## src/rtl/ssp_xcvr_if.sv

```systemverilog
// rtl/ssp_xcvr_if.sv - FIFO-side handshake bundle for the SSP transceiver
interface ssp_xcvr_if #(
    parameter int DATA_WIDTH = 8
);
    logic                  tx_valid;
    logic [DATA_WIDTH-1:0] tx_data;
    logic                  tx_ready;
    logic                  rx_ready;
    logic                  rx_valid;
    logic [DATA_WIDTH-1:0] rx_data;

    // FIFO side: offers TX words and accepts RX words
    modport master (
        output tx_valid, tx_data, rx_ready,
        input  tx_ready, rx_valid, rx_data
    );

    // Transceiver side
    modport slave (
        input  tx_valid, tx_data, rx_ready,
        output tx_ready, rx_valid, rx_data
    );
endinterface

```

## src/rtl/ssp_xcvr.sv

```systemverilog
// rtl/ssp_xcvr.sv - synchronous serial port transceiver (frame-sync, word-serial TX/RX)
module ssp_xcvr #(
    parameter int DATA_WIDTH = 8,
    parameter int CLK_DIV    = 4,
    parameter int MSB_FIRST  = 1
) (
    input  logic      pclk,
    input  logic      clear,
    ssp_xcvr_if.slave fifo,
    input  logic      err_clr,
    input  logic      loopback,
    output logic      rx_overrun,
    output logic      frame_err,
    output logic      sspclkout,
    output logic      sspfssout,
    output logic      ssptxd,
    output logic      sspoe_b,
    input  logic      sspclkin,
    input  logic      sspfssin,
    input  logic      ssprxd
);
    localparam int CW = $clog2(CLK_DIV);
    localparam int BW = $clog2(DATA_WIDTH);
    localparam logic [CW-1:0] CNT_LAST = CW'(CLK_DIV - 1);
    localparam logic [CW-1:0] CNT_HALF = CW'(CLK_DIV / 2);
    localparam logic [BW-1:0] BIT_LAST = BW'(DATA_WIDTH - 1);

    // ---------------- serial clock divider ----------------
    logic [CW-1:0] cnt_q, cnt_d;
    logic          sspclkout_q;
    logic          period_end;

    assign cnt_d      = (cnt_q == CNT_LAST) ? '0 : cnt_q + 1'b1;
    assign period_end = (cnt_q == CNT_LAST);

    // Free-running period counter; sspclkout is high for the first half period
    always_ff @(posedge pclk) begin
        if (clear) begin
            cnt_q       <= CNT_LAST;
            sspclkout_q <= 1'b0;
        end else begin
            cnt_q       <= cnt_d;
            sspclkout_q <= (cnt_d < CNT_HALF);
        end
    end

    // ---------------- transmitter ----------------
    typedef enum logic [1:0] {T_IDLE, T_FRAME, T_SHIFT} tx_state_t;

    tx_state_t             tx_state_q, tx_state_d;
    logic [BW-1:0]         tb_q, tb_d;
    logic [DATA_WIDTH-1:0] tx_word_q, tx_word_d;
    logic                  fss_q, txd_q, txd_d, oe_b_q, oe_b_d;
    logic                  tx_pop;

    // A word is taken only at a word boundary: idle, or the last cycle of the last bit
    assign tx_pop = !clear && fifo.tx_valid && period_end &&
                    ((tx_state_q == T_IDLE) ||
                     (tx_state_q == T_SHIFT && tb_q == BIT_LAST));
    assign fifo.tx_ready = tx_pop;

    // TX next state; the word shifts so the outgoing bit always sits at one end
    always_comb begin
        tx_state_d = tx_state_q;
        tb_d       = tb_q;
        tx_word_d  = tx_word_q;
        if (tx_pop) begin
            tx_state_d = T_FRAME;
            tb_d       = '0;
            tx_word_d  = fifo.tx_data;
        end else if (period_end) begin
            case (tx_state_q)
                T_FRAME: begin
                    tx_state_d = T_SHIFT;
                    tb_d       = '0;
                end
                T_SHIFT: begin
                    if (tb_q == BIT_LAST) begin
                        tx_state_d = T_IDLE;
                    end else begin
                        tb_d      = tb_q + 1'b1;
                        tx_word_d = (MSB_FIRST != 0) ? (tx_word_q << 1) : (tx_word_q >> 1);
                    end
                end
                default: ;
            endcase
        end
    end

    // Line output decode from next state so the registered pins line up with the state
    always_comb begin
        oe_b_d = oe_b_q;
        if (tx_state_d == T_IDLE)
            oe_b_d = 1'b1;
        else if (tx_state_d == T_FRAME && cnt_d == CNT_HALF)
            oe_b_d = 1'b0;
        txd_d = 1'b0;
        if (tx_state_d == T_SHIFT)
            txd_d = (MSB_FIRST != 0) ? tx_word_d[DATA_WIDTH-1] : tx_word_d[0];
    end

    // TX FSM state and registered line outputs
    always_ff @(posedge pclk) begin
        if (clear) begin
            tx_state_q <= T_IDLE;
            tb_q       <= '0;
            tx_word_q  <= '0;
            fss_q      <= 1'b0;
            txd_q      <= 1'b0;
            oe_b_q     <= 1'b1;
        end else begin
            tx_state_q <= tx_state_d;
            tb_q       <= tb_d;
            tx_word_q  <= tx_word_d;
            fss_q      <= (tx_state_d == T_FRAME);
            txd_q      <= txd_d;
            oe_b_q     <= oe_b_d;
        end
    end

    assign sspclkout = sspclkout_q;
    assign sspfssout = fss_q;
    assign ssptxd    = txd_q;
    assign sspoe_b   = oe_b_q;

    // ---------------- receiver ----------------
    logic       rclk_src, rfss_src, rdat_src;
    logic [1:0] rclk_sync_q, rfss_sync_q, rdat_sync_q;
    logic       rclk_prev_q;
    logic       rxedge, rx_fss, rx_bit;

    assign rclk_src = loopback ? sspclkout_q : sspclkin;
    assign rfss_src = loopback ? fss_q       : sspfssin;
    assign rdat_src = loopback ? txd_q       : ssprxd;

    // Two-flop synchronizers; clock, frame and data share the same latency
    always_ff @(posedge pclk) begin
        if (clear) begin
            rclk_sync_q <= '0;
            rfss_sync_q <= '0;
            rdat_sync_q <= '0;
            rclk_prev_q <= 1'b0;
        end else begin
            rclk_sync_q <= {rclk_sync_q[0], rclk_src};
            rfss_sync_q <= {rfss_sync_q[0], rfss_src};
            rdat_sync_q <= {rdat_sync_q[0], rdat_src};
            rclk_prev_q <= rclk_sync_q[1];
        end
    end

    assign rxedge = rclk_sync_q[1] & ~rclk_prev_q;
    assign rx_fss = rfss_sync_q[1];
    assign rx_bit = rdat_sync_q[1];

    typedef enum logic {R_IDLE, R_DATA} rx_state_t;

    rx_state_t             rx_state_q;
    logic [BW-1:0]         rb_q;
    logic [DATA_WIDTH-1:0] rx_shift_q, rx_shift_d, rx_data_q;
    logic                  rx_valid_q, overrun_q, frame_err_q;
    logic                  ovr_set, ferr_set;

    assign rx_shift_d = (MSB_FIRST != 0) ? {rx_shift_q[DATA_WIDTH-2:0], rx_bit}
                                         : {rx_bit, rx_shift_q[DATA_WIDTH-1:1]};
    assign ferr_set = rxedge && (rx_state_q == R_DATA) && rx_fss;
    assign ovr_set  = rxedge && (rx_state_q == R_DATA) && !rx_fss &&
                      (rb_q == BIT_LAST) && !fifo.rx_ready;

    // RX FSM: frame on fss edge, shift bits, push or drop the completed word
    always_ff @(posedge pclk) begin
        if (clear) begin
            rx_state_q  <= R_IDLE;
            rb_q        <= '0;
            rx_shift_q  <= '0;
            rx_data_q   <= '0;
            rx_valid_q  <= 1'b0;
            overrun_q   <= 1'b0;
            frame_err_q <= 1'b0;
        end else begin
            rx_valid_q <= 1'b0;
            if (rxedge) begin
                case (rx_state_q)
                    R_IDLE: begin
                        if (rx_fss) begin
                            rx_state_q <= R_DATA;
                            rb_q       <= '0;
                        end
                    end
                    R_DATA: begin
                        if (rx_fss) begin
                            rb_q       <= '0;
                            rx_shift_q <= '0;
                        end else begin
                            rx_shift_q <= rx_shift_d;
                            if (rb_q == BIT_LAST) begin
                                rx_state_q <= R_IDLE;
                                rb_q       <= '0;
                                if (fifo.rx_ready) begin
                                    rx_valid_q <= 1'b1;
                                    rx_data_q  <= rx_shift_d;
                                end
                            end else begin
                                rb_q <= rb_q + 1'b1;
                            end
                        end
                    end
                    default: ;
                endcase
            end
            overrun_q   <= ovr_set  | (overrun_q   & ~err_clr);
            frame_err_q <= ferr_set | (frame_err_q & ~err_clr);
        end
    end

    assign fifo.rx_valid = rx_valid_q;
    assign fifo.rx_data  = rx_data_q;
    assign rx_overrun    = overrun_q;
    assign frame_err     = frame_err_q;
endmodule

```

## src/flat_wrapper.sv

```systemverilog
// flat-port wrapper written by rule: the top's interface ports become plain ports
module ssp_xcvr_flat 
#(
    parameter int DATA_WIDTH = 8,
    parameter int CLK_DIV    = 4,
    parameter int MSB_FIRST  = 1
)
  (pclk, clear, err_clr, loopback, rx_overrun, frame_err, sspclkout, sspfssout, ssptxd, sspoe_b, sspclkin, sspfssin, ssprxd, fifo_tx_valid, fifo_tx_data, fifo_rx_ready, fifo_tx_ready, fifo_rx_valid, fifo_rx_data);
  ssp_xcvr_if #(.DATA_WIDTH(DATA_WIDTH)) fifo_i ();
  input  logic pclk;
  input  logic clear;
  input  logic err_clr;
  input  logic loopback;
  output logic rx_overrun;
  output logic frame_err;
  output logic sspclkout;
  output logic sspfssout;
  output logic ssptxd;
  output logic sspoe_b;
  input  logic sspclkin;
  input  logic sspfssin;
  input  logic ssprxd;
  input wire logic [$bits(fifo_i.tx_valid)-1:0] fifo_tx_valid;
  input wire logic [$bits(fifo_i.tx_data)-1:0] fifo_tx_data;
  input wire logic [$bits(fifo_i.rx_ready)-1:0] fifo_rx_ready;
  output wire logic [$bits(fifo_i.tx_ready)-1:0] fifo_tx_ready;
  output wire logic [$bits(fifo_i.rx_valid)-1:0] fifo_rx_valid;
  output wire logic [$bits(fifo_i.rx_data)-1:0] fifo_rx_data;
  assign fifo_i.tx_valid = fifo_tx_valid;
  assign fifo_i.tx_data = fifo_tx_data;
  assign fifo_i.rx_ready = fifo_rx_ready;
  assign fifo_tx_ready = fifo_i.tx_ready;
  assign fifo_rx_valid = fifo_i.rx_valid;
  assign fifo_rx_data = fifo_i.rx_data;
  ssp_xcvr #(.DATA_WIDTH(DATA_WIDTH), .CLK_DIV(CLK_DIV), .MSB_FIRST(MSB_FIRST)) u_core (.pclk(pclk), .clear(clear), .fifo(fifo_i), .err_clr(err_clr), .loopback(loopback), .rx_overrun(rx_overrun), .frame_err(frame_err), .sspclkout(sspclkout), .sspfssout(sspfssout), .ssptxd(ssptxd), .sspoe_b(sspoe_b), .sspclkin(sspclkin), .sspfssin(sspfssin), .ssprxd(ssprxd));
endmodule
```

## config.mk

```make
export PLATFORM = asap7
export DESIGN_NAME = ssp_xcvr_flat
export DESIGN_NICKNAME = d
export VERILOG_FILES = /design/src/rtl/ssp_xcvr_if.sv /design/src/rtl/ssp_xcvr.sv /design/src/flat_wrapper.sv
export SDC_FILE = /design/constraint.sdc
export NUM_CORES = 1
export LEC_CHECK = 0
export BUFFER_PORTS_ARGS = -buffer_cell BUFx4_ASAP7_75t_R
export CAP_MARGIN = 10
export CELL_PAD_IN_SITES_DETAIL_PLACEMENT = 2
export CELL_PAD_IN_SITES_GLOBAL_PLACEMENT = 2
export CORE_MARGIN = 1
export CORE_UTILIZATION = 40
export CORNER = TC
export DETAILED_ROUTE_END_ITERATION = 7
export PLACE_DENSITY_LB_ADDON = 0.05
export REMOVE_ABC_BUFFERS = 1
export SYNTH_ARGS = -nofsm -noshare
export SYNTH_HDL_FRONTEND = slang
export SYNTH_SLANG_ARGS = --single-unit
export TNS_END_PERCENT = 1
```

## constraint.sdc

```tcl
# times in ps, capacitances in fF
create_clock -name pclk -period 360 [get_ports pclk]
set_clock_uncertainty 20 [all_clocks]
set_input_delay 108 -clock pclk [delete_from_list [all_inputs] [get_ports pclk]]
set_output_delay 108 -clock pclk [all_outputs]
set_load 3 [all_outputs]
```

Word-level counts from Yosys, hierarchy flattened. Index checks and enable logic that the tools add are counted.

Flip-flop bits (word level): 48. Output and inout port bits: 16. Word-level logic and storage cells: 99.

Add/sub/neg operators: 3. Magnitude comparators: 1. Eq/ne operators: 11. Muxes and demuxes: 24. Bitwise gates (word level): 12. Reductions and logical operators: 28.

Operators with widths (count): 2-to-1 mux 8 bit (4); 2-to-1 mux 3 bit (4); one-hot mux 3 bit (2 select lines) (2); logical AND 1 bit (10); equality test 2 bit (second input constant) (4); 2-to-1 mux 2 bit (4); 2-to-1 mux 1 bit (7); 2-to-1 mux 7 bit (1); inverter 1 bit (7); adder 3 x 1 -> 3 bit (second input constant) (2); equality test 3 bit (second input constant) (2); AND reduction 3 bit (2); nonzero test 2 bit (3); OR reduction 2 bit (3); AND reduction 5 bit (1); OR reduction 5 bit (1); equality test 2 x 1 -> 1 bit (second input constant) (2); logical NOT 2 bit (2); != test 2 bit (second input constant) (2); one-hot mux 2 bit (2 select lines) (1); AND reduction 2 bit (2); AND 1 bit (3); logical NOT 1 bit (3); adder 2 x 1 -> 2 bit (second input constant) (1); other kinds (5) (6).

Logic depth before layout (Yosys ltp). Gate-level depths: netlist of the first run.

Word-level depth: 8. Mapped depth: 5. Depth with buffers taken out: 4.

Least setup slack after synthesis of the first run. Ideal clock, no wire load.

Path kind: input to output. Start point: input port clear. End point: output port fifo_tx_ready. Arrival: 200.0 ps. Data required time: 232.0 ps. Setup slack: 32.0 ps. Stages: 3. Path buffers: 0. Cells stage by stage: INVx1 AND3x1 AND2x2.

Longest elaborated chain between the ends: 4.

Ends and longest elaborated chain: start: declaration (line flat_wrapper.sv:11) `input logic clear;`; logical NOT 1 bit (line ssp_xcvr.sv:57) `assign tx_pop = !clear && fifo.tx_valid && period_end &&`; logical AND 1 bit (3 in series) (line ssp_xcvr.sv:57); end: declaration (line flat_wrapper.sv:26) `output wire logic [$bits(fifo_i.tx_ready)-1:0] fifo_tx_ready;`.

No other way between the ends.

Final worst setup path of the first run.
Start point: register u_core.tb_q[0]. End point: output port fifo_tx_ready.

Longest elaborated chain between the ends: 4.

Ends and longest elaborated chain: start: declaration (line ssp_xcvr.sv:51) `logic [BW-1:0] tb_q, tb_d;`; start signal: assignment (line ssp_xcvr.sv:113) `tb_q <= tb_d;`; equality test 3 bit (line ssp_xcvr.sv:59) `(tx_state_q == T_SHIFT && tb_q == BIT_LAST));`; logical AND 1 bit (line ssp_xcvr.sv:59); logical OR 1 bit (line ssp_xcvr.sv:58) `((tx_state_q == T_IDLE) ||`; logical AND 1 bit (line ssp_xcvr.sv:57).

No other way between the ends.

==> results of run 1 <==
-- registers in the layout, summed over array words and instances (netlist names) --
name	cells
u_core.fifo.rx_data	8
u_core.tb_q	3
u_core.sspfssout	1
u_core.rb_q	3
u_core.rx_shift_q	7
u_core.tx_state_q	2
u_core.fifo.rx_valid	1
u_core.ssptxd	1
u_core.cnt_q	2
u_core.sspoe_b	1
u_core.frame_err	1
u_core.rfss_sync_q	2
u_core.rdat_sync_q	2
u_core.rx_overrun	1
u_core.rclk_sync_q	2
u_core.sspclkout	1
u_core.rx_state_q	1
u_core.tx_word_q	8
u_core.rclk_prev_q	1
-- worst max-delay path by stage --
stage | end | start | cells after the start | slack, ps
final | fifo_tx_ready | u_core.tb_q[0]$_SDFFE_PP0P_ | 4 | 12
after CTS | fifo_tx_ready | u_core.tb_q[2]$_SDFFE_PP0P_ | 4 | 4
after floorplan | fifo_tx_ready | clear | 3 | -38
after global placement | fifo_tx_ready | clear | 5 | 9
after detailed placement | fifo_tx_ready | clear | 5 | 7
after global routing | fifo_tx_ready | u_core.tb_q[0]$_SDFFE_PP0P_ | 4 | 2
-- per-layer routing --
| metal | vias up | wire [µm] | global-route usage (%) |
|---|---|---|---|
| M6 | 0 | 0 | 0 |
| M5 | 0 | 15 | 1.725 |
| M1 | 893 | - | - |
| M2 | 1166 | 252 | 15.66 |
| M7 | - | 0 | 0 |
| M4 | 16 | 47 | 2.849 |
| M3 | 87 | 266 | 12.94 |
-- through the flow --
step,hold slack (ps),util (%),setup TNS (ps)
after global routing,31.40,48.72,0
after floorplan,27.69,-,-38.33
after detailed placement,29.57,46.91,0
after CTS,28.76,48.45,0
final,28.75,48.72,0
after global placement,28.89,46.91,0
-- power by group through the flow --
stage	clock network, mW	logic, mW	registers [mW]
global placement	0	0.0345	0.173
detailed placement	0	0.0346	0.173
CTS	0.0807	0.0363	0.165
floorplan	0	0.0215	0.173
finish	0.0792	0.0364	0.165
global route	0.0856	0.0385	0.165
-- timing repair --
action | CTS | global route
pin swaps | 0 | 1
endpoints found under the setup margin | 1 | 1
setup buffers | 5 | 2
gates resized for setup | 0 | 2
endpoints found under the hold margin | 0 | 0
-- final cells by class --
| class | count | area [µm²] |
|---|---|---|
| Tap cell | 64 | 1.866 |
| Inverter | 46 | 2.012 |
| Clock inverter | 1 | 0.07290 |
| Clock buffer | 7 | 0.6415 |
| Timing Repair Buffer | 44 | 4.330 |
| Fill cell | 518 | 38.52 |
| Sequential cell | 48 | 14.01 |
| Multi-Input combinational cell | 133 | 13.66 |
-- cells in the final DEF (no fill, tap or decap) --
cell type	synthesis	routed
AND2x2	14	14
AND3x1	8	8
AND4x1	3	3
AND5x1	6	6
AO21x1	17	17
AO22x1	2	2
AO32x1	9	9
AOI21x1	6	6
AOI221x1	1	1
BUFx10	0	1
BUFx2	7	6
BUFx3	3	12
BUFx4	0	31
BUFx4f	0	1
DFFHQNx1	48	47
DFFHQNx2	0	1
INVx1	46	46
INVx3	0	1
NAND2x1	9	9
NOR2x1	7	7
NOR3x1	2	2
OA211x2	17	17
OA21x2	11	11
OAI21x1	2	2
OAI22x1	1	1
OR2x2	1	1
OR2x4	1	1
OR2x6	1	1
OR3x1	12	12
OR4x2	1	1
OR5x1	1	1
XOR2x2	1	1
-- cell families after synthesis --
group	count (synthesis)	share of synthesized area [%]
and+or+nand+nor	66	20.74
xor gates and xnor gates	1	0.5268
buffers and inverters	56	9.148
DFF	48	45.98
AOI/OAI and AO/OA	66	23.61
-- worst register-to-register path: stages, from the launching register on --
cell      delay (ps)
DFFHQNx1          74
INVx1             32
AND5x1            74
NAND2x1           43
OA211x2           45
==> summary.md, run 1 <==
| Metric | Value |
|---|---|
| Initial Util | 40.53% |
| Final setup viols | 0 |
| Max Slew Vio Count | 0 |
| IO Port Bufs | 32 |
| WL final | 581 µm |
| Top delay family on crit path | flip-flops |
| Area fraction of the dominant cell type after synthesis | 45.98% |
| Hold Fails Final Rpt | 0 |
| Synth warnings | 1 |
| Synth Cell Area | 30.44 µm² |
| Top FF cell, synth | DFFHQNx1 |
| P per Cell Area | 7672 nW/µm² |
| Sw Ratio | 25.35% |
| Post-route minimum period | 347.8 ps |
| Crit-path max cell delay | 66 ps |
| Root Buffer | BUFx2 |
| DIE AREA | 115.0 µm² |
| Largest net degree at the start of global routing | 33 |
| Net switching power | 0.07117 mW |
| Worst Hold Endpoint | u_core.rfss_sync_q[1]$_SDFF_PP0_ |
| Max Fclk | 2875 MHz |
| Worst reg2reg path depth | 4 |
| Max_cap viols | 0 |
| Maximum fanout along the worst path | 3 |
| Critical path buffers and inverters | 1 |
| Most common cell in the netlist | DFFHQNx1 |
| Num rows | 32 |
| Tot Pwr | 0.2808 mW |
| Vias in the first global route | 2145 |
| CTS tree | done |
| Syn Inst Count | 237 |
| Total Routing Usage GR | 6.770% |
| Crit Path Category | flip-flop to output port |
| Avg Cell Area, Syn | 0.1285 µm² |
| Synth top cells by count | DFFHQNx1, INVx1, AO21x1, OA211x2, AND2x2 |
| Worst path arrival time | 220 ps |
| Placed Cells | 328 |
| RSZ-0062 raised after global routing | no |
| H-Tree Level Count | 2 |
| Reg2reg start | u_core.rclk_sync_q[1]$_SDFF_PP0_ |
| Cell with the largest stage delay on the worst path | DFFHQNx1 |
| Worst-margin pin slew | 105.5 ps |
| Setup crit end kind | output port |
| Period utilisation layout | 96.62% |
| Fraction of layout cells with a size suffix above 1 | 35.84% |
| IO Pins | 33 |
| Type of the most critical hold path | flip-flop to flip-flop |
| Worst r2r dst | u_core.fifo.rx_data[6]$_SDFFE_PP0P_ |
| Core area | 75.12 µm² |
| Via Count | 2162 |
| Status | finished clean |
| Worst slack, placed | 7.272 ps |
| Inserted Clock Buffers | 5 |
| First-pass GRT wire length | 984 µm |
| Area delta synth->final | 20.21% |
| Clk slew on worst S/H paths | 43 ps |
| Sequential Power Share | 58.8% |
| Chip width | 10.72 µm |
| Sink Count | 48 |
| Grt ovf | 0 |
| CTS Buffer Depth | 2 |
| DIE HEIGHT | 10.72 µm |
| CTS Hold Bufs | 0 |
| Detailed Place HPWL | 427.4 µm |
| Nets | 295 |
| Average vias per placed instance | 6.303 |
| Yosys reg bits | 48 |
| Top post-synthesis cells by area | DFFHQNx1, INVx1, OA211x2 |
| Min-delay src | u_core.rfss_sync_q[0]$_SDFF_PP0_ |
| R2R setup slack | 72 ps |
| Drt pass-1 iters | 4 |
| WP data required | 232 ps |
| Pint | 0.2095 mW |
| Non-filler instance count after layout | 343 |
| Maximum vdd drop | 1780 µV |
| CP Cell Sequence | NOR3x1 -> OA21x2 -> AND2x2 -> BUFx4f |
| Final ANT Viol Nets | 0 |
| Combinational share of power | 13.0% |
| # diodes | 0 |
| Fraction of registers with async set/reset | 0% |
| Seq/Total Area, Yosys | 45.98% |
| Lkg Pwr | 35.52 nW |
| Worst Hold Path Cells | 1 |
| Netlist cell types | 27 |
| CP startpoint kind | flip-flop |
| Largest area contributor in the netlist | DFFHQNx1 |
| Max-slew headroom | 67.04% |
| Clock latency on the worst-skew pair | 57 ps |
| DR WL/cell | 1.694 µm |
| Post-route setup slack | 12.17 ps |
| DRT iter0 DRCs | 51 |
| GP Congestion | 0.5122 |
| Placed cell area | 35.24 µm² |
| Post-route DRC | 0 |
| Design area | 36.60 µm² |
| Clock share of power | 28.2% |
No activity file was read; power rests on OpenSTA's default activity.
==> run 2, diff against run 1 <==
--- a/config.mk
+++ b/config.mk
@@ -12,6 +12,7 @@
 export CORE_MARGIN = 1
 export CORE_UTILIZATION = 40
 export CORNER = TC
+export CTS_BUF_LIST = BUFx4_ASAP7_75t_R BUFx8_ASAP7_75t_R BUFx16f_ASAP7_75t_R
 export DETAILED_ROUTE_END_ITERATION = 7
 export PLACE_DENSITY_LB_ADDON = 0.05
 export REMOVE_ABC_BUFFERS = 1
==> summary.md, run 2 (synthesis gave the netlist of run 1 again) <==
| Metric | Value |
|---|---|
| Post-route setup slack | 12.38 ps (+0.2025 ps) |
| Type of the most critical hold path | flip-flop to flip-flop |
| Max-slew headroom | 67.17% (+0.13 points) |
| DIE AREA | 115.0 µm² (unchanged) |
| DR WL/cell | 1.674 µm (-1.1%) |
| Detailed Place HPWL | 427.4 µm (unchanged) |
| H-Tree Level Count | 2 (unchanged) |
| IO Port Bufs | 32 (unchanged) |
| CTS Buffer Depth | 2 (unchanged) |
| Largest net degree at the start of global routing | 33 (unchanged) |
| GR Layer Usage M3 | 12.85% (-0.083 points) |
| GP Congestion | 0.5122 (unchanged) |
| CTS tree | done |
| Setup crit end kind | output port |
| Final setup viols | 0 (unchanged) |
| Vias in the first global route | 2141 (-0.19%) |
| Crit Path Category | flip-flop to output port |
| P per Cell Area | 7775 nW/µm² (+1.4%) |
| Most common cell after layout, fill and taps aside | DFFHQNx1 |
| M2 GRT Util | 15.59% (-0.066 points) |
| Total Routing Usage GR | 6.758% (-0.013 points) |
| Via Count | 2099 (-2.9%) |
| Design area | 36.44 µm² (-0.44%) |
| # diodes | 0 (unchanged) |
| Maximum fanout along the worst path | 3 (unchanged) |
| Core area | 75.12 µm² (unchanged) |
| First-pass GRT wire length | 980 µm (-0.41%) |
| Fraction of layout cells with a size suffix above 1 | 35.02% (-0.82 points) |
| CP Cell Sequence | NOR3x1 -> OA21x2 -> AND2x2 -> BUFx4f |
| WP data required | 232 ps (about the same) |
| Status | finished clean |
| Cell with the largest stage delay on the worst path | DFFHQNx1 |
| Clock latency on the worst-skew pair | 58 ps (about the same) |
| Nets | 293 (-0.68%) |
| Maximum vdd drop | 2102 µV (+18%) |
| Sink Count | 48 (unchanged) |
| Layout fillers | 516 (-0.39%) |
| RSZ-0062 raised after global routing | no |
| Worst-margin pin slew | 105.1 ps (-0.4082 ps) |
| Worst path arrival time | 220 ps (about the same) |
| DRT iter0 DRCs | 50 (-2.0%) |
| Final ANT Viol Nets | 0 (unchanged) |
| Post-route DRC | 0 (unchanged) |
| Area delta synth->final | 19.68% |
| Initial Util | 40.53% (unchanged) |
| Worst slack, placed | 7.272 ps (unchanged) |
| Hold Fails Final Rpt | 0 (unchanged) |
| Max Slew Vio Count | 0 (unchanged) |
| Gr busiest metal | M2 |
| Clk slew on worst S/H paths | 27 ps (-16 ps) |
| Placed cell area | 35.24 µm² (unchanged) |
| Root Buffer | BUFx4 |
| DIE HEIGHT | 10.72 µm (unchanged) |
| Crit-path max cell delay | 66 ps (about the same) |
| Lkg Pwr | 35.11 nW (-1.2%) |
| Period utilisation layout | 96.56% (about the same) |
| Max_cap viols | 0 (unchanged) |
| Drt pass-1 iters | 4 (unchanged) |
| Average vias per placed instance | 6.155 (-2.3%) |
| IO Pins | 33 (unchanged) |
| Most frequent cells in the layout | DFFHQNx1, INVx1, BUFx4 |
| Inserted Clock Buffers | 5 (unchanged) |
| Grt ovf | 0 (unchanged) |
| Chip width | 10.72 µm (unchanged) |
| CTS Hold Bufs | 0 (unchanged) |
| CP startpoint kind | flip-flop |
| Multi-input gate area | 13.66 µm² (unchanged) |
| Register area | 14.00 µm² (-0.10%) |
| Max Fclk | 2877 MHz (about the same) |
| WL final | 571 µm (-1.7%) |
| M4 Usage GRT | 2.849% (unchanged) |
| Post-route minimum period | 347.6 ps (-0.2025 ps) |
| Num rows | 32 (unchanged) |
run 2: final timing paths:
kind | slack, ps | cells after the start | start | end
worst min-delay path | 29 | 1 | u_core.rfss_sync_q[0]$_SDFF_PP0_ | u_core.rfss_sync_q[1]$_SDFF_PP0_
worst max-delay path | 12 | 4 | u_core.tb_q[0]$_SDFFE_PP0P_ | fifo_tx_ready
worst min register to register | 29 | 1 | u_core.rfss_sync_q[0]$_SDFF_PP0_ | u_core.rfss_sync_q[1]$_SDFF_PP0_
worst max register to register | 72 | 4 | u_core.rclk_sync_q[1]$_SDFF_PP0_ | u_core.fifo.rx_data[6]$_SDFFE_PP0P_
run 2: metrics by stage:
stage	hold slack (ps)	TNS [ps]	instances	utilization, %	power [mW]
floorplan	27.69	-38.33	227	-	0.1942
global placement	28.89	0	328	46.91	0.2076
detailed placement	29.57	0	328	46.91	0.2077
CTS	29.42	0	340	48.37	0.2850
global route	31.58	0	341	48.51	0.2924
finish	29.44	0	341	48.51	0.2833
run 2: what timing repair did:
item | in CTS | in global routing
endpoints found under the setup margin | 1 | 1
gates resized for setup | 0 | 1
setup buffers | 4 | 1
run 2: worst max-delay path: cells and delay by family, from the launching register on:
kind,cells,cell delay [ps]
AOI/OAI and AO/OA,1,31
buffers and inverters,1,20
DFF,1,66
and+or+nand+nor,2,46
run 2: metal layers:
metal	vias to the layer above	wire (µm)
M4	16	45
M6	0	0
M2	1119	248
M7	-	0
M3	75	262
M1	889	-
M5	0	15
run 2: where the power goes:
part           switching (mW)  internal [mW]
registers             0.00317          0.162
logic                  0.0183         0.0177
clock network          0.0496         0.0321
total                  0.0710          0.212
run 2: final cells by class:
class	instances	area share, %
sequential	48	38.42
clock inverter	2	0.3601
inverter	46	5.522
multi-input combinational	133	37.50
tap	64	5.122
clock buffer	6	1.681
timing repair buffer	42	11.40
==> run 3, diff against run 2 <==
==> constraint.sdc (replaced) <==
# times in ps, capacitances in fF
create_clock -name pclk -period 360 [get_ports pclk]
set_clock_uncertainty 20 [all_clocks]
set_input_delay 108 -clock pclk [delete_from_list [all_inputs] [get_ports pclk]]
set_output_delay 108 -clock pclk [all_outputs]
set_load 1 [all_outputs]
==> summary.md, run 3 (synthesis gave the netlist of run 1 again) <==
| Metric | Value |
|---|---|
| Gr busiest metal | M2 |
| Vias in the first global route | 2153 (+0.56%) |
| Chip width | 10.72 µm (unchanged) |
| Worst Hold Path Cells | 1 (unchanged) |
| WP data required | 232 ps (about the same) |
| Worst r2r dst | u_core.fifo.rx_data[3]$_SDFFE_PP0P_ |
| Clock latency on the worst-skew pair | 58 ps (about the same) |
| Drt pass-1 iters | 2 (-2) |
| Via Count | 2123 (+1.1%) |
| Cell with the largest stage delay on the worst path | DFFHQNx1 |
| Worst reg2reg path depth | 4 (unchanged) |
| Average vias per placed instance | 6.263 (+1.7%) |
| Max Fclk | 2846 MHz (-1.1%) |
| Status | finished clean |
| Max-slew headroom | 66.71% (-0.46 points) |
| Sink Count | 48 (unchanged) |
| CP startpoint kind | flip-flop |
| M4 Usage GRT | 2.596% (-0.25 points) |
| Crit-path max cell delay | 73 ps (+7 ps) |
| First-pass GRT wire length | 992 µm (+1.2%) |
| Max Slew Vio Count | 0 (unchanged) |
| Setup crit end kind | output port |
| DIE AREA | 115.0 µm² (unchanged) |
| Root Buffer | BUFx4 |
| Lkg Pwr | 35.32 nW (+0.61%) |
| CTS Hold Bufs | 0 (unchanged) |
| Total Routing Usage GR | 6.851% (+0.094 points) |
| Area delta synth->final | 20.02% |
| WL final | 597 µm (+4.6%) |
| H-Tree Level Count | 2 (unchanged) |
| Maximum fanout along the worst path | 5 (+2) |
| Num rows | 32 (unchanged) |
| DRT iter0 DRCs | 119 (+140%) |
| P per Cell Area | 8102 nW/µm² (+4.2%) |
| Setup_tns | 0 ps (unchanged) |
| Core area | 75.12 µm² (unchanged) |
| Crit Path Category | flip-flop to output port |
| Most common cell after layout, fill and taps aside | DFFHQNx1 |
| GR Layer Usage M3 | 13.07% (+0.22 points) |
| Min-delay src | u_core.rdat_sync_q[0]$_SDFF_PP0_ |
| Worst-margin pin slew | 106.5 ps (+1.458 ps) |
| Worst hold slack | 27.73 ps (-1.717 ps) |
| Clk slew on worst S/H paths | 27 ps (about the same) |
| Hold Fails Final Rpt | 0 (unchanged) |
| DIE HEIGHT | 10.72 µm (unchanged) |
| Period utilisation layout | 97.59% (+1.0 points) |
| # diodes | 0 (unchanged) |
| RSZ-0062 raised after global routing | no |
| Worst path arrival time | 223 ps (+4 ps) |
| DR WL/cell | 1.761 µm (+5.2%) |
| Reg2reg start | u_core.rclk_sync_q[1]$_SDFF_PP0_ |
| Most frequent cells in the layout | DFFHQNx1, INVx1, BUFx4 |
| CTS Buffer Depth | 2 (unchanged) |
| Grt ovf | 0 (unchanged) |
| Worst Hold Endpoint | u_core.rdat_sync_q[1]$_SDFF_PP0_ |
| Final ANT Viol Nets | 0 (unchanged) |
| CP Cell Sequence | NOR2x1 -> AND3x1 -> AND2x4 -> BUFx6f |
| GP Congestion | 0.5107 (-0.29%) |
| Detailed Place HPWL | 440.6 µm (+3.1%) |
| IO Pins | 33 (unchanged) |
| Final setup viols | 0 (unchanged) |
| M2 GRT Util | 16.00% (+0.41 points) |
| Fraction of layout cells with a size suffix above 1 | 34.55% (-0.47 points) |
| Post-route minimum period | 351.3 ps (+3.691 ps) |
| R2R setup slack | 73 ps (about the same) |
| IO Port Bufs | 32 (unchanged) |
| Inserted Clock Buffers | 5 (unchanged) |
| Maximum vdd drop | 2028 µV (-3.5%) |
| Max_cap viols | 0 (unchanged) |
| Initial Util | 40.53% (unchanged) |
| Nets | 291 (-0.68%) |
| Post-route DRC | 0 (unchanged) |
| CTS tree | done |
| Largest net degree at the start of global routing | 33 (unchanged) |
| Type of the most critical hold path | flip-flop to flip-flop |
## run 3: cell types whose count changed in the layout (fill, tap and decap cells not counted)
cell	change
BUFx3	-2
BUFx8	+2
AND2x2	-1
AND2x4	+1
BUFx4	-1
BUFx4f	-1
BUFx6f	+1
INVx2	-1
## run 3: worst max-delay path by stage
stage | startpoint | endpoint | cells after the start
after floorplan | clear | fifo_tx_ready | 3
after global placement | clear | fifo_tx_ready | 5
after detailed placement | clear | fifo_tx_ready | 5
after CTS | u_core.tb_q[2]$_SDFFE_PP0P_ | fifo_tx_ready | 4
after global routing | u_core.tb_q[0]$_SDFFE_PP0P_ | fifo_tx_ready | 4
final | u_core.cnt_q[1]$_SDFF_PP1_ | fifo_tx_ready | 4
## run 3: timing repair
action / CTS / global route
resized for setup: 0 / 3
pin swaps: 0 / 1
setup buffers: 2 / 1
setup endpoints to repair: 1 / 1
## run 3: cell type report
type,count,area (µm²)
clock inverter,1,0.07290
clock buffer,7,0.8602
multi-input combinational,133,13.72
timing repair buffer,40,4.010
fill,514,38.58
tap,64,1.866
inverter,46,2.012
sequential,48,14.00
## run 3: worst max-delay path, delay by kind of cell (launching register included)
family	cells	cell delay (ps)
flip-flops	1	73
AND/OR/NAND/NOR	3	77
buffers and inverters	1	15
## run 3: power breakdown
group	leakage, nW	switching [mW]	internal (mW)
clock	1.15	0.0500	0.0449
sequential	10.6	0.00357	0.162
combinational	23.6	0.0175	0.0175
## run 3: metal layers
layer / vias up / routed length, µm
M1: 885 / -
M2: 1164 / 270
M3: 59 / 278
M4: 15 / 33
M5: 0 / 14
M6: 0 / 0
M7: - / 0
## run 3: per-stage QoR
stage	setup slack [ps]	instances	power (mW)	cell area (µm²)	utilization, %
after floorplan	-33.42	227	0.1934	29.67	-
after global placement	11.50	328	0.2068	35.24	46.91
after detailed placement	9.558	328	0.2072	35.24	46.91
after CTS	0.1054	338	0.2973	36.35	48.39
after global routing	0.8709	339	0.3052	36.54	48.64
final	8.684	339	0.2960	36.54	48.64
